File: src/rtl/dma_reg_sequencer.sv
// dma_reg_sequencer: shares the 16x32 register file between single-cycle CPU
// add/sub operations and multi-word DMA bursts to/from memory or IO. Drives the
// register-file op/type/address/RegWrite controls and the device strobes.
//
// state      | meaning
// IDLE       | bus parked at the no-op encoding; CPU/DMA arbitration happens here
// CPU_EXEC   | one-cycle ALU add/sub, cpu_gnt high
// DMA_XFER   | store word: register file reads the current register
// DMA_WAIT   | device strobe (mem_wr for stores, mem_rd for loads) until mem_ready
// DMA_COMMIT | load word: register file writes the returned device word
// DMA_DONE   | one-cycle completion pulse; dma_busy still high
module dma_reg_sequencer #(
  parameter int LEN_W = 5
) (
  input  logic             clk,
  input  logic             reset,
  // CPU ALU request port
  input  logic             cpu_req,
  input  logic             cpu_sub,
  input  logic [3:0]       cpu_rs1,
  input  logic [3:0]       cpu_rs2,
  input  logic [3:0]       cpu_rd,
  output logic             cpu_gnt,
  // DMA burst request port
  input  logic             dma_req,
  input  logic             dma_load,
  input  logic [1:0]       dma_type,
  input  logic [3:0]       dma_reg_base,
  input  logic [7:0]       dma_dev_base,
  input  logic [LEN_W-1:0] dma_len,
  output logic             dma_busy,
  output logic             dma_done,
  output logic             dma_err,
  // register-file controls
  output logic [1:0]       op,
  output logic [1:0]       op_type,
  output logic [3:0]       Readreg1,
  output logic [3:0]       Readreg2,
  output logic [3:0]       Writereg,
  output logic [7:0]       fake_source,
  output logic [7:0]       fake_destination,
  output logic             RegWrite,
  // device handshake
  output logic [7:0]       mem_addr,
  output logic             mem_rd,
  output logic             mem_wr,
  input  logic             mem_ready
);

  localparam logic [1:0] OP_SW    = 2'b00;
  localparam logic [1:0] OP_LW    = 2'b01;
  localparam logic [1:0] TYPE_MEM = 2'b00;
  localparam logic [1:0] TYPE_NOP = 2'b01;
  localparam logic [1:0] TYPE_IO  = 2'b11;

  typedef enum logic [2:0] {
    IDLE       = 3'd0,
    CPU_EXEC   = 3'd1,
    DMA_XFER   = 3'd2,
    DMA_WAIT   = 3'd3,
    DMA_COMMIT = 3'd4,
    DMA_DONE   = 3'd5
  } state_t;

  state_t           state;
  state_t           state_nx;

  // 1 when the CPU was the last requester served; resets to DMA-served
  logic             last_cpu;
  logic             err_q;

  logic             load_q;
  logic [1:0]       type_q;
  logic [3:0]       reg_base_q;
  logic [7:0]       dev_base_q;
  logic [LEN_W-1:0] idx_q;
  // words still to finish in this burst, counting down to the last word
  logic [LEN_W-1:0] left_q;

  logic             dma_pend;
  logic             cpu_win;
  logic             dma_win;
  logic             type_ok;
  logic             grant_dma;
  logic             reject_dma;
  logic             last_word;
  logic             word_end;
  logic [3:0]       reg_idx;
  logic [7:0]       dev_idx;

  // A rejected request is masked while its error pulse is out, so a requester
  // that is still holding dma_req sees exactly one dma_err cycle.
  assign dma_pend   = dma_req & ~err_q;
  assign cpu_win    = cpu_req & (~dma_pend | ~last_cpu);
  assign dma_win    = dma_pend & ~cpu_win;
  assign type_ok    = (dma_type == TYPE_MEM) || (dma_type == TYPE_IO);
  assign grant_dma  = (state == IDLE) && dma_win && type_ok;
  assign reject_dma = (state == IDLE) && dma_win && !type_ok;

  assign last_word  = (left_q == LEN_W'(1));
  assign reg_idx    = reg_base_q + 4'(idx_q);
  assign dev_idx    = dev_base_q + 8'(idx_q);
  assign dma_err    = err_q;

  // next-state selection and per-word completion strobe
  always_comb begin
    state_nx = state;
    word_end = 1'b0;
    case (state)
      IDLE: begin
        if (cpu_win) begin
          state_nx = CPU_EXEC;
        end else if (grant_dma) begin
          if (dma_len == '0)
            state_nx = DMA_DONE;
          else if (dma_load)
            state_nx = DMA_WAIT;
          else
            state_nx = DMA_XFER;
        end
      end
      CPU_EXEC: state_nx = IDLE;
      DMA_XFER: state_nx = DMA_WAIT;
      DMA_WAIT: begin
        if (mem_ready) begin
          if (load_q) begin
            state_nx = DMA_COMMIT;
          end else begin
            word_end = 1'b1;
            state_nx = last_word ? DMA_DONE : DMA_XFER;
          end
        end
      end
      DMA_COMMIT: begin
        word_end = 1'b1;
        state_nx = last_word ? DMA_DONE : DMA_WAIT;
      end
      DMA_DONE: state_nx = IDLE;
      default:  state_nx = IDLE;
    endcase
  end

  // register-file and device outputs decoded from state (reset parks them at once)
  always_comb begin
    op               = OP_SW;
    op_type          = TYPE_NOP;
    Readreg1         = 4'd0;
    Readreg2         = 4'd0;
    Writereg         = 4'd0;
    fake_source      = 8'd0;
    fake_destination = 8'd0;
    RegWrite         = 1'b0;
    mem_addr         = 8'd0;
    mem_rd           = 1'b0;
    mem_wr           = 1'b0;
    cpu_gnt          = 1'b0;
    dma_busy         = 1'b0;
    dma_done         = 1'b0;
    case (state)
      CPU_EXEC: begin
        cpu_gnt  = 1'b1;
        op       = {1'b1, cpu_sub};
        Readreg1 = cpu_rs1;
        Readreg2 = cpu_rs2;
        Writereg = cpu_rd;
        RegWrite = 1'b1;
      end
      DMA_XFER: begin
        dma_busy         = 1'b1;
        op               = OP_SW;
        op_type          = type_q;
        fake_source      = {4'b0000, reg_idx};
        fake_destination = {4'b0000, reg_idx};
        mem_addr         = dev_idx;
      end
      DMA_WAIT: begin
        dma_busy         = 1'b1;
        op               = load_q ? OP_LW : OP_SW;
        op_type          = type_q;
        fake_source      = {4'b0000, reg_idx};
        fake_destination = {4'b0000, reg_idx};
        mem_addr         = dev_idx;
        mem_rd           = load_q;
        mem_wr           = ~load_q;
      end
      DMA_COMMIT: begin
        dma_busy         = 1'b1;
        op               = OP_LW;
        op_type          = type_q;
        fake_source      = {4'b0000, reg_idx};
        fake_destination = {4'b0000, reg_idx};
        mem_addr         = dev_idx;
        RegWrite         = 1'b1;
      end
      DMA_DONE: begin
        dma_busy = 1'b1;
        dma_done = 1'b1;
      end
      default: ;
    endcase
  end

  // state register
  always_ff @(posedge clk or posedge reset) begin
    if (reset)
      state <= IDLE;
    else
      state <= state_nx;
  end

  // last-served flag and reject pulse, decided only in IDLE
  always_ff @(posedge clk or posedge reset) begin
    if (reset) begin
      last_cpu <= 1'b0;
      err_q    <= 1'b0;
    end else begin
      err_q <= reject_dma;
      if (state == IDLE) begin
        if (cpu_win)
          last_cpu <= 1'b1;
        else if (dma_win)
          last_cpu <= 1'b0;
      end
    end
  end

  // burst context latched at grant, advanced once per completed word
  always_ff @(posedge clk or posedge reset) begin
    if (reset) begin
      load_q     <= 1'b0;
      type_q     <= TYPE_NOP;
      reg_base_q <= 4'd0;
      dev_base_q <= 8'd0;
      idx_q      <= '0;
      left_q     <= '0;
    end else if (grant_dma) begin
      load_q     <= dma_load;
      type_q     <= dma_type;
      reg_base_q <= dma_reg_base;
      dev_base_q <= dma_dev_base;
      idx_q      <= '0;
      left_q     <= dma_len;
    end else if (word_end) begin
      idx_q  <= idx_q + LEN_W'(1);
      left_q <= left_q - LEN_W'(1);
    end
  end

endmodule

File: config.mk
export PLATFORM = ihp-sg13g2
export DESIGN_NAME = dma_reg_sequencer
export DESIGN_NICKNAME = d
export VERILOG_FILES = /design/src/rtl/dma_reg_sequencer.sv
export SDC_FILE = /design/constraint.sdc
export NUM_CORES = 1
export LEC_CHECK = 0
export BUFFER_PORTS_ARGS = -buffer_cell sg13g2_buf_2
export CORE_ASPECT_RATIO = 1.75
export CORE_MARGIN = 25
export CORE_UTILIZATION = 50
export CTS_CLUSTER_DIAMETER = 60
export DETAILED_ROUTE_END_ITERATION = 8
export MAX_ROUTING_LAYER = Metal4
export PLACE_DENSITY = 0.8
export REMOVE_ABC_BUFFERS = 1
export SYNTH_ARGS = -nofsm -noshare
export SYNTH_HDL_FRONTEND = slang
export SYNTH_SLANG_ARGS = --single-unit
File: constraint.sdc
create_clock -name clk -period 1.4 [get_ports clk]
set_input_delay 0.21 -clock clk [delete_from_list [all_inputs] [get_ports clk]]
set_output_delay 0.21 -clock clk [all_outputs]
set_load 0.05 [all_outputs]
## Word-level counts from Yosys, hierarchy flattened

Cells that the tools add are included.

| word-level totals | value |
|---|---|
| register bits | 30 |
| input port bits | 38 |

| operators by class | value |
|---|---|
| muxes and demuxes | 32 |
| bitwise operators | 9 |
| reduce and logical (&&, ||, !) cells | 15 |
| add/subtract/negate cells | 4 |
| eq/ne operators | 9 |

Operators with widths:

| cell | count |
|---|---|
| $mux 3 | 7 |
| $mux 5 | 4 |
| $mux 4 | 4 |
| $mux 1 | 12 |
| $pmux 3 s4 | 1 |
| $add 8x5->8 | 1 |
| $mux 8 | 1 |
| $eq 3x2->1 const B | 2 |
| $eq 3x3->1 const B | 2 |
| $pmux 2 s3 | 1 |
| $add 5x1->5 const B | 1 |
| $eq 5x1->1 const B | 1 |
| $logic_not 5->1 | 1 |
| $not 1->1 | 5 |
| $sub 5x1->5 const B | 1 |
| $add 4x4->4 | 1 |
| $reduce_and 2->1 | 2 |
| $reduce_bool 2->1 | 2 |
| $reduce_or 4->1 | 1 |
| $and 1x1->1 | 3 |
| $eq 3x1->1 const B | 1 |
| $logic_and 1x1->1 | 3 |
| $logic_not 3->1 | 1 |
| $ne 3x3->1 const B | 1 |
| other kinds (10) | 10 |

## Logic depth before layout (Yosys ltp)

Gate-level depths: netlist of the first run.

| depth | value |
|---|---|
| depth after elaboration | 12 |
| gate-level depth with buffers | 7 |
| depth with buffers taken out | 5 |

## Worst setup path after synthesis of the first run

No wires, ideal clock.

| timing path | value |
|---|---|
| path type | reg-to-output |
| start | reg state[0] |
| end | out fake_source[3] |
| path buffers | 3 |
| cell stages (with the launch flop) | 8 |
| arrival | 1,461 ps |
| path slack | -271 ps |
| cells stage by stage | dfrbpq_1 -> nor2_1 -> and2_1 -> buf_1 -> nor2_1 -> buf_1 -> a21oi_1 -> buf_1 |

| on the way | value |
|---|---|
| word-level cells in the longest chain between the ends | 3 |

RTL lines:

| element | line | text |
|---|---|---|
| start, declared | 65 | `state_t state;` |
| start signal, assigned | 208 | `state <= state_nx;` |
| $eq 3x2->1 or $eq 3x3->1 (tied branches) | -- |  |
| $reduce_or 3->1 (no source line) * | -- |  |
| $mux 4 * | -- |  |
| end, declared | 40 | `output logic [7:0] fake_source,` |

Mark *: on every way between the ends. The rest lies on a longest branch, timed or not.

## Worst setup path after layout of the first run

| timing path | value |
|---|---|
| start | reg dev_base_q[1] |
| end | out mem_addr[6] |

| on the way | value |
|---|---|
| word-level cells in the longest chain between the ends | 2 |

RTL lines:

| element | line | text |
|---|---|---|
| start, declared | 75 | `logic [7:0] dev_base_q;` |
| start signal, assigned | 240 | `dev_base_q <= dma_dev_base;` |
| $add 8x5->8 | 102 | `assign dev_idx = dev_base_q + 8'(idx_q);` |
| $mux 8 | 159 | `case (state)` |
| end, declared | 44 | `output logic [7:0] mem_addr,` |

Every way passes these cells.

==> impl_metrics.tcl, run 1 <==
set metrics [dict create \
    cts_tree "done" \
    io_pins 85 \
    htree_levels 3 \
    synth_seq_area_share_pct 38.7 \
    cts_buffers 9 \
    grt_max_degree 9 \
    synthMuxAreaShare_pct 6.21 \
    synthTopCellsByArea "dfrbpq_1, nor2_1, mux2_1" \
    fmax_mhz 652 \
    place_congestion 0.719 \
    cts-hold-fix-buffers 0 \
    antenna_found_initial 0 \
    ir_drop_mv 7.01 \
    die_x_um 116 \
    fin_util_pct 68.2 \
    synth-seq-cells 30 \
    clk_latency_ps 220 \
    synth-main-ff-cell "dfrbpq_1" \
    synth_comb_area_leader "simple AND/OR/NAND/NOR gates" \
    drive_gt1_share_pct 31.0 \
    drv_fanout 0 \
    cp-end-kind "output pin" \
    grt_pass1_vias 2107 \
    viasPerCell 5.75 \
    use_metal4_pct 0.226 \
    syn_area_um2 3800 \
    synth_xor_area_share_pct 7.26 \
    drt_first_pass_iters 4 \
    p_leak_nw 182 \
    dp_hpwl_um 7900 \
    synth_top_area_share_pct 38.7 \
    crit_fanout 4 \
    violations "negative setup slack" \
    synth_compound_area_share_pct 14.3 \
    wl_um 9510 \
    grt_first_pass_wirelength_um 14400 \
    metal2_usage_pct 21.3 \
    dr.first_iter.drc_count 148 \
    hold_violations 0 \
    finalSetupViolations 8 \
    drc_errors 0 \
    hold_ws_ps 150 \
    tap_cells 0 \
    via_count 2150 \
    synth_top_area_cell "dfrbpq_1" \
    core_area_um2 7400 \
    maxSlewHeadroom_pct 88.3 \
    clk_path_buf_depth 2 \
    clkSinkCount 30 \
    antenna_left 0 \
    hp-class "primary input to register" \
    power_per_cell_area_nw_per_um2 1200 \
    status "complete, but fails checks" \
    num_rows 30 \
    avgSynthCellArea_um2 14.3 \
    top_usage_layer "Metal2" \
    syn2layout_area_growth_pct 32.9 \
    fin_setup_tns_ps -612 \
    clkSlewWorstSetupHoldPaths_ps 40 \
    rsz0062_at_grt "yes" \
    required_ps 1190 \
    critPathKind "register to output pin" \
    syn_inst 265 \
    grt.overflow.total 0 \
    wl_per_cell_um 25.4 \
    setup_ws_ps -133 \
    dieArea_um2 19200 \
    placedCellCount 358 \
    start_util_pct 51.3 \
    track_usage_pct 9.80 \
    num_antenna_cells 0 \
    ys_top_cells_by_count "nor2_1, dfrbpq_1, o21ai_1, nand2_1, buf_1" \
    fillers 389 \
    finalClockSkew_ps 3.94 \
    ys_warn_count 1 \
    multi_input_area_um2 2080 \
    period_minus_slack_ps 1530 \
    cp-start-kind "register" \
    synthSimpleGateAreaFrac_pct 24.6 \
    yosysUniqueCellTypes 29 \
    num-nets-final 412 \
    slew_violations 0 \
    synth.most_common_cell "nor2_1" \
    port_buffers 76 \
    use_metal3_pct 8.37 \
    cts-root-buf "buf_4" \
    fp.dieH_um 165 \
    cap_violations 0 \
    instances_no_fill 374 \
    seq_area_um2 1480 \
    worst_ep_arrival_time_ps 1320 \
    tightest_slew_ps 293 \
    finalCritPeriodShare_pct 110 \
]
## where the power goes
group / internal [mW] / switching (mW)
Clock: 0.239 / 0.203
Combinational: 1.50 / 2.18
Sequential: 1.68 / 0.235
Total: 3.42 / 2.62
## layout make-up
| class | count | area share, % |
|---|---|---|
| sequential | 30 | 29.3 |
| timing repair buffer | 116 | 24.0 |
| tie | 8 | 1.15 |
| clock inverter | 2 | 0.216 |
| multi-input combinational | 194 | 41.1 |
| inverter | 15 | 1.62 |
| clock buffer | 9 | 2.59 |
## worst max-delay path, stage by stage, from the launching register on
cell      delay [ps]
dfrbpq_2         200
a22oi_1           80
o21ai_1          110
buf_2            120
a221oi_1         120
nor4_2           190
mux2_1           210
buf_8            100
## repair_timing
item	4_1_cts	5_1_grt
pin swaps	8	8
gates resized for setup	38	17
setup endpoints to repair	15	27
setup buffers	3	3
## state kept, by name (all words and copies together), names as in the netlist
register    cells
dev_base_q      8
idx_q           5
left_q          5
reg_base_q      4
state           3
type_q          2
dma_err         1
last_cpu        1
load_q          1
## cell usage in the layout, fill, tap and decap left out, drive strengths merged
cell    count
a21o        2
a21oi      15
a221oi      8
a22oi       6
and2       16
and4        1
buf       125
dfrbpq     30
inv        17
mux2       13
nand2      20
nand2b      8
nand3       3
nand3b      3
nand4       2
nor2       33
nor2b       9
nor3        6
nor4        5
o21ai      22
or3         1
or4         2
tielo       8
xnor2      15
xor2        4
## final timing paths
path	start	endpoint	slack, ps	cells past startpoint
worst max-delay path	dev_base_q[1]	mem_addr[6]	-130	7
worst min-delay path	dma_dev_base[4]	dev_base_q[4]	150	3
worst max register to register	state[2]	left_q[3]	210	5
worst min register to register	last_cpu	last_cpu	310	2
max in group asynchronous	reset	left_q[4]	820	3
min in group asynchronous	reset	dev_base_q[1]	310	2
## logic make-up (layout without fill, tap and decap cells)
logic type,after synthesis,count (layout)
simple gates,109,109
buf+inv,40,142
compound gates,53,53
mux,13,13
xor+xnor,19,19
other cells,1,8
flops,30,30
## per-stage QoR
step	setup slack, ps	cell area, µm²	total power [mW]
final	-133	5050	6.04
after global routing	-238	5050	6.40
after CTS	-102	4930	5.85
after detailed placement	-16.2	4580	5.00
after global placement	53.7	4580	4.94
after floorplan	-388	3600	4.02
## routing by layer
layer | vias up | routed length (µm)
Metal1 | 1121 | -
Metal2 | 948 | 5760
Metal4 | 0 | 388
Metal3 | 81 | 3360
Metal5 | - | 0
No activity file was read; power rests on OpenSTA's default activity.
==> inputs of run 2 (changes only) <==
ABC_AREA = 1   (was default)
CTS_CLUSTER_SIZE = 6   (was default)
PLACE_DENSITY = 0.82   (was 0.8)
==> run 2 against run 1 <==
Combinational power is 6.8% higher. Global-route usage down 0.18 points. Synthesized cell count fell by 6.0%. Non-clock buffer count unchanged. Flip-flop and latch count unchanged. The run still ends with negative setup slack unresolved. Total power increased by 4.7%. Register-to-register slack got worse by 40 ps. Count of clock-buffer cells in the layout is the same. Cell count shrank 2.1%.
==> impl_metrics.tcl, run 2 <==
set metrics [dict create \
    status "complete, but fails checks" \
    violations "negative setup slack" \
    synth.most_common_cell "inv_1" \
    switching_share_pct 43.7 \
    num_antenna_cells 0 \
    wl_um 9140 \
    clkSinkCount 30 \
    wl_metal2_um 4970 \
    slowest_stage "dfrbpq_2" \
    use_metal4_pct 0 \
    worstPathBufferInverterCount 2 \
    syn2layout_area_growth_pct 41.4 \
    synth-main-ff-cell "dfrbpq_1" \
    synth_xor_area_share_pct 3.83 \
    routed-wl-metal4_um 508 \
    instances_no_fill 366 \
    hp-class "primary input to register" \
    num_rows 28 \
    grt.overflow.total 0 \
    clk_latency_ps 220 \
    cts-root-buf "buf_4" \
    synthMuxAreaShare_pct 5.31 \
    power_per_cell_area_nw_per_um2 1310 \
    grt_max_degree 9 \
    cp-end-kind "output pin" \
    ys_warn_count 1 \
    drv_fanout 0 \
    reg.largest.list "dev_base_q x8, idx_q x5, left_q x5" \
    hold_violations 0 \
    use_metal3_pct 10.0 \
    num-nets-final 404 \
    drive_gt1_share_pct 38.3 \
    seq_area_um2 1480 \
    worst_ep_arrival_time_ps 1380 \
    io_pins 85 \
    wl_metal3_um 3660 \
    seqPwrFrac_pct 30.6 \
    tightest_slew_ps 240 \
    top_register "dev_base_q" \
    synth_top_area_cell "dfrbpq_1" \
    largest_register_ff_count 8 \
    dp_hpwl_um 7040 \
    combPwrFrac_pct 62.2 \
    drt_first_pass_iters 4 \
    avgSynthCellArea_um2 13.7 \
    maxSlewHeadroom_pct 90.4 \
    slowest_delay_ps 220 \
    clkSlewWorstSetupHoldPaths_ps 40 \
    synth_comb_area_leader "simple AND/OR/NAND/NOR gates" \
    rsz0062_at_grt "yes" \
    finalCritPeriodShare_pct 113 \
    fin_util_pct 73.7 \
    top_usage_layer "Metal2" \
    dieArea_um2 17900 \
    syn_area_um2 3410 \
    grt_pass1_vias 1912 \
    synth_compound_area_share_pct 10.5 \
    crit_fanout 4 \
    critPathTopFamily "simple AND/OR/NAND/NOR gates" \
    setup_ws_ps -185 \
    p_leak_nw 146 \
    switchingPower_mw 2.76 \
    synth-seq-cells 30 \
    track_usage_pct 9.62 \
    critPathKind "register to output pin" \
    final_cell_mix "buf_2, buf_1, inv_1" \
    ys_top_cells_by_count "inv_1, dfrbpq_1, nand2_1, nor2_1, nor3_1" \
    finalSetupViolations 7 \
    internal_power_mw 3.56 \
    yosysUniqueCellTypes 28 \
    core_area_um2 6550 \
    cts_tree "done" \
    clk_path_buf_depth 2 \
    start_util_pct 52.1 \
    htree_levels 3 \
    required_ps 1190 \
    hold_ws_ps 167 \
    cap_violations 0 \
    synthTopCellsByArea "dfrbpq_1, nand2_1, mux2_1" \
    die_x_um 112 \
    cts_buffers 9 \
    slew_violations 0 \
    synth_seq_area_share_pct 43.0 \
    fmax_mhz 631 \
    multi_input_area_um2 1740 \
    metal2_usage_pct 18.7 \
    layout_commonest_cell "buf_2" \
    finalClockSkew_ps 3.41 \
    syn_inst 249 \
    synth_top_area_share_pct 43.0 \
    cts-hold-fix-buffers 0 \
    dr.first_iter.drc_count 137 \
    crit_chain "buf_2 -> xor2_1 -> and2_1 -> a21oi_2 -> nand2b_2 -> and3_1 -> nor3_2 -> buf_8" \
    ir_drop_mv 13.1 \
    cp-start-kind "register" \
    grt_first_pass_wirelength_um 13200 \
    drc_errors 0 \
    viasPerCell 5.41 \
    place_congestion 0.755 \
    fp.dieH_um 159 \
    via_count 1981 \
    synthSimpleGateAreaFrac_pct 28.0 \
    dpl_cell_area_um2 4200 \
    tap_cells 0 \
    antenna_left 0 \
    fin_area_um2 4830 \
    period_minus_slack_ps 1590 \
    placedCellCount 337 \
    antenna_found_initial 0 \
    fillers 300 \
    wl_per_cell_um 25.0 \
    pwr-share-clk_pct 7.1 \
    port_buffers 76 \
]
[run 2: cell count changes after synthesis, sizes merged, moves of 7 or more]
| cell | delta |
|---|---|
| inv | +18 |
| and2 | -12 |
| nand2 | +12 |
| nor3 | +12 |
| xnor2 | -10 |
| buf | -8 |
| a221oi | -7 |
| nand3 | +7 |
| nor2 | -7 |
| nor2b | +7 |
| o21ai | -7 |
[run 2: cell type report]
cell class | count | area share [%]
Inverter | 33 | 4.13
Clock inverter | 2 | 0.225
Tie cell | 8 | 1.20
Sequential cell | 30 | 30.7
Multi-Input combinational cell | 168 | 36.0
Timing Repair Buffer | 116 | 25.0
Clock buffer | 9 | 2.70
[run 2: per-stage QoR]
step	power (mW)	TNS (ps)	worst slack (ps)
floorplan	4.01	-17070	-996
global placement	4.88	0	76.4
detailed placement	4.95	0	33.1
CTS	6.03	-450	-96.3
global route	6.69	-1550	-259
finish	6.32	-694	-185
[run 2: kinds of logic after synthesis]
family | after synthesis
buffers and inverters | 50
flip-flops | 30
other | 1
XOR/XNOR | 9
AO/OA/AOI/OAI | 36
AND/OR/NAND/NOR | 113
multiplexers | 10
[run 2: path summary, 6_finish.rpt]
check | slack (ps) | startpoint | to | cells after the start
worst max-delay path | -190 | idx_q[1] | fake_source[3] | 8
worst min-delay path | 170 | dma_dev_base[7] | dev_base_q[7] | 3
worst max register to register | 170 | state[2] | idx_q[4] | 9
worst min register to register | 310 | last_cpu | last_cpu | 2
max in group asynchronous | 750 | reset | state[1] | 3
min in group asynchronous | 340 | reset | load_q | 2
[run 2: timing repair]
| action | in CTS | in global routing |
|---|---|---|
| pin swaps | 4 | 13 |
| setup endpoints to repair | 19 | 30 |
| endpoints found under the hold margin | 0 | 0 |
| setup buffers | 10 | 13 |
| resized for setup | 46 | 29 |
[run 2: metal layers]
| metal | part of all wire, % | up-vias |
|---|---|---|
| Metal2 | 54 | 864 |
| Metal1 | - | 1045 |
| Metal5 | 0 | - |
| Metal3 | 40 | 72 |
| Metal4 | 5.6 | 0 |
[run 2: worst reg2reg max path: stages (launching register included)]
cell and delay, ps:
dfrbpq_2 210, inv_1 40, nand3_1 150, nor2_2 120
a21oi_2 120, nor3_2 160, nand2_2 90, nor2b_2 80
o21ai_1 70, a21oi_1 70
[run 2: power groups by stage]
stage / Clock, mW / Sequential [mW] / Combinational (mW)
floorplan: 0 / 1.87 / 2.14
global placement: 0 / 1.89 / 2.99
detailed placement: 0 / 1.91 / 3.04
CTS: 0.457 / 1.91 / 3.66
global route: 0.504 / 1.97 / 4.21
finish: 0.452 / 1.94 / 3.93
==> inputs of run 3 (changes only) <==
SETUP_SLACK_MARGIN = 0.05   (was default)
==> run 3 against run 2 <==
The run still ends with negative setup slack unresolved. Via count up 0.50%. Die area is the same. Global-route usage about the same. Flip-flop and latch count stayed put. Fmax is 4.6% higher. Utilization increased by 2.5 points. Clock skew barely moved. Cell count up 1.6%. Count of clock-buffer cells in the layout stayed put. First-iteration DRC count rose by 51%. Combinational power up 5.9%. Non-clock buffer count rose by 6. Critical path type unchanged. Highest routed layer unchanged.
==> impl_metrics.tcl, run 3 (synthesis gave the netlist of run 2 again) <==
set metrics [dict create \
    port_buffers 76 \
    dr.first_iter.drc_count 207 \
    critPathKind "register to output pin" \
    slowest_delay_ps 200 \
    holdPathStages 3 \
    fin_area_um2 4990 \
    power_per_cell_area_nw_per_um2 1310 \
    dieArea_um2 17900 \
    grt_first_pass_wirelength_um 13200 \
    slew_violations 0 \
    critPathTopFamily "simple AND/OR/NAND/NOR gates" \
    cp-end-kind "output pin" \
    finalClockSkew_ps 3.32 \
    hp-class "primary input to register" \
    wl_per_cell_um 25.3 \
    viasPerCell 5.35 \
    worst_ep_arrival_time_ps 1310 \
    rsz0062_at_grt "yes" \
    place_congestion 0.755 \
    via_count 1991 \
    ff2ff_setup_slack_ps 130 \
    internal_power_mw 3.72 \
    clk_latency_ps 220 \
    wl_um 9420 \
    reg2reg_to "idx_q[4]" \
    grt_pass1_vias 1923 \
    drv_fanout 0 \
    final_cell_mix "buf_2, buf_1, inv_1" \
    dpl_cell_area_um2 4200 \
    core_area_um2 6550 \
    use_metal3_pct 10.0 \
    drc_errors 0 \
    reg.largest.list "dev_base_q x8, idx_q x5, left_q x5" \
    hold_violations 0 \
    reg2reg_from "state[2]" \
    cap_violations 0 \
    cp-start-kind "register" \
    grt_max_degree 9 \
    required_ps 1190 \
    maxSlewHeadroom_pct 90.6 \
    dp_hpwl_um 7040 \
    top_register "dev_base_q" \
    drt_first_pass_iters 7 \
    violations "negative setup slack" \
    fin_util_pct 76.2 \
    finalCritPeriodShare_pct 108 \
    ir_drop_mv 11.7 \
    clk_path_buf_depth 2 \
    p_leak_nw 143 \
    worstPathBufferInverterCount 3 \
    num_rows 28 \
    combPwrFrac_pct 63.4 \
    crit_chain "buf_2 -> nand2_1 -> inv_2 -> and2_1 -> a21oi_2 -> nand2b_2 -> and3_1 -> nor3_2 -> buf_8" \
    period_minus_slack_ps 1520 \
    antenna_found_initial 0 \
    num-nets-final 410 \
    metal2_usage_pct 18.7 \
    clkSlewWorstSetupHoldPaths_ps 40 \
    fillers 275 \
    clkSinkCount 30 \
    die_x_um 112 \
    setup_ws_ps -115 \
    syn2layout_area_growth_pct 46.2 \
    seqPwrFrac_pct 29.7 \
    layout_commonest_cell "buf_2" \
    switchingPower_mw 2.84 \
    grt.overflow.total 0 \
    top_usage_layer "Metal2" \
    tightest_slew_ps 236 \
    holdPathEnd "dev_base_q[7]" \
    cts_tree "done" \
    antenna_left 0 \
    pre_cts_slack_ps 33.1 \
    finalSetupViolations 5 \
    track_usage_pct 9.63 \
    reg2regPathDepth 10 \
    num_antenna_cells 0 \
    fmax_mhz 660 \
    fp.dieH_um 159 \
    tap_cells 0 \
    use_metal4_pct 0 \
    slowest_stage "dfrbpq_2" \
    start_util_pct 52.1 \
    io_pins 85 \
    crit_fanout 5 \
    switching_share_pct 43.3 \
    pwr-share-clk_pct 6.9 \
    largest_register_ff_count 8 \
    hp-start "dma_dev_base[7]" \
    drive_gt1_share_pct 40.6 \
    cts-root-buf "buf_4" \
    htree_levels 3 \
    status "complete, but fails checks" \
    cts_buffers 9 \
]
## run 3: changes by cell type in the layout (fill, tap and decap cells not counted), sizes merged
cell,before,now
buf,125,131
## run 3: metrics by stage
| stage | TNS [ps] | std cells | hold slack (ps) | power, mW |
|---|---|---|---|---|
| 3_5_place_dp | 0 | 337 | 295 | 4.95 |
| 5_1_grt | -1270 | 372 | 156 | 6.91 |
| 4_1_cts | -450 | 358 | 160 | 6.09 |
| 2_1_floorplan | -17070 | 239 | 267 | 4.01 |
| 3_3_place_gp | 0 | 337 | 281 | 4.88 |
| 6_report | -458 | 372 | 168 | 6.56 |
## run 3: per-layer routing
metal / wire, µm / share of wire, %
Metal3: 3680 / 39
Metal5: 0 / 0
Metal2: 5330 / 57
Metal4: 403 / 4.3
## run 3: what timing repair did
| item | 4_1_cts | 5_1_grt |
|---|---|---|
| resized for setup | 53 | 43 |
| pin swaps | 4 | 13 |
| hold buffers | 0 | 0 |
| setup endpoints to repair | 19 | 38 |
| cloned | 0 | 0 |
| setup buffers | 10 | 19 |
## run 3: worst reg2reg max path, stage delays in order (launching register included)
cell and delay, ps:
dfrbpq_2 210, inv_1 50, nand3_1 120, buf_2 120
nor2_2 80, a21oi_2 110, nor3_2 160, nand2_2 90
nor2b_2 80, o21ai_1 70, a21oi_1 70
## run 3: power by group through the flow
stage	clock [mW]	combinational, mW	sequential, mW
floorplan	0	2.14	1.87
global placement	0	2.99	1.89
detailed placement	0	3.04	1.91
CTS	0.457	3.72	1.91
global route	0.505	4.42	1.98
finish	0.453	4.16	1.94
## run 3: cell type report
| cell class | count | area [µm²] | area share [%] |
|---|---|---|---|
| sequential | 30 | 1480 | 29.7 |
| timing repair buffer | 122 | 1340 | 26.8 |
| tie | 8 | 58.1 | 1.16 |
| multi-input combinational | 168 | 1770 | 35.5 |
| clock inverter | 2 | 10.9 | 0.218 |
| inverter | 33 | 201 | 4.03 |
| clock buffer | 9 | 131 | 2.62 |
## run 3: how the worst max path moves through the flow
stage               slack, ps  depth (start not counted)     start                  end
floorplan               -1000                          4  state[0]          Readreg1[0]
detailed placement         30                         12  idx_q[1]          mem_addr[6]
global route             -220                         12  idx_q[0]          mem_addr[7]
CTS                      -100                          8  idx_q[1]  fake_destination[3]
global placement           80                         12  idx_q[1]          mem_addr[7]
finish                   -120                          9  idx_q[0]       fake_source[3]
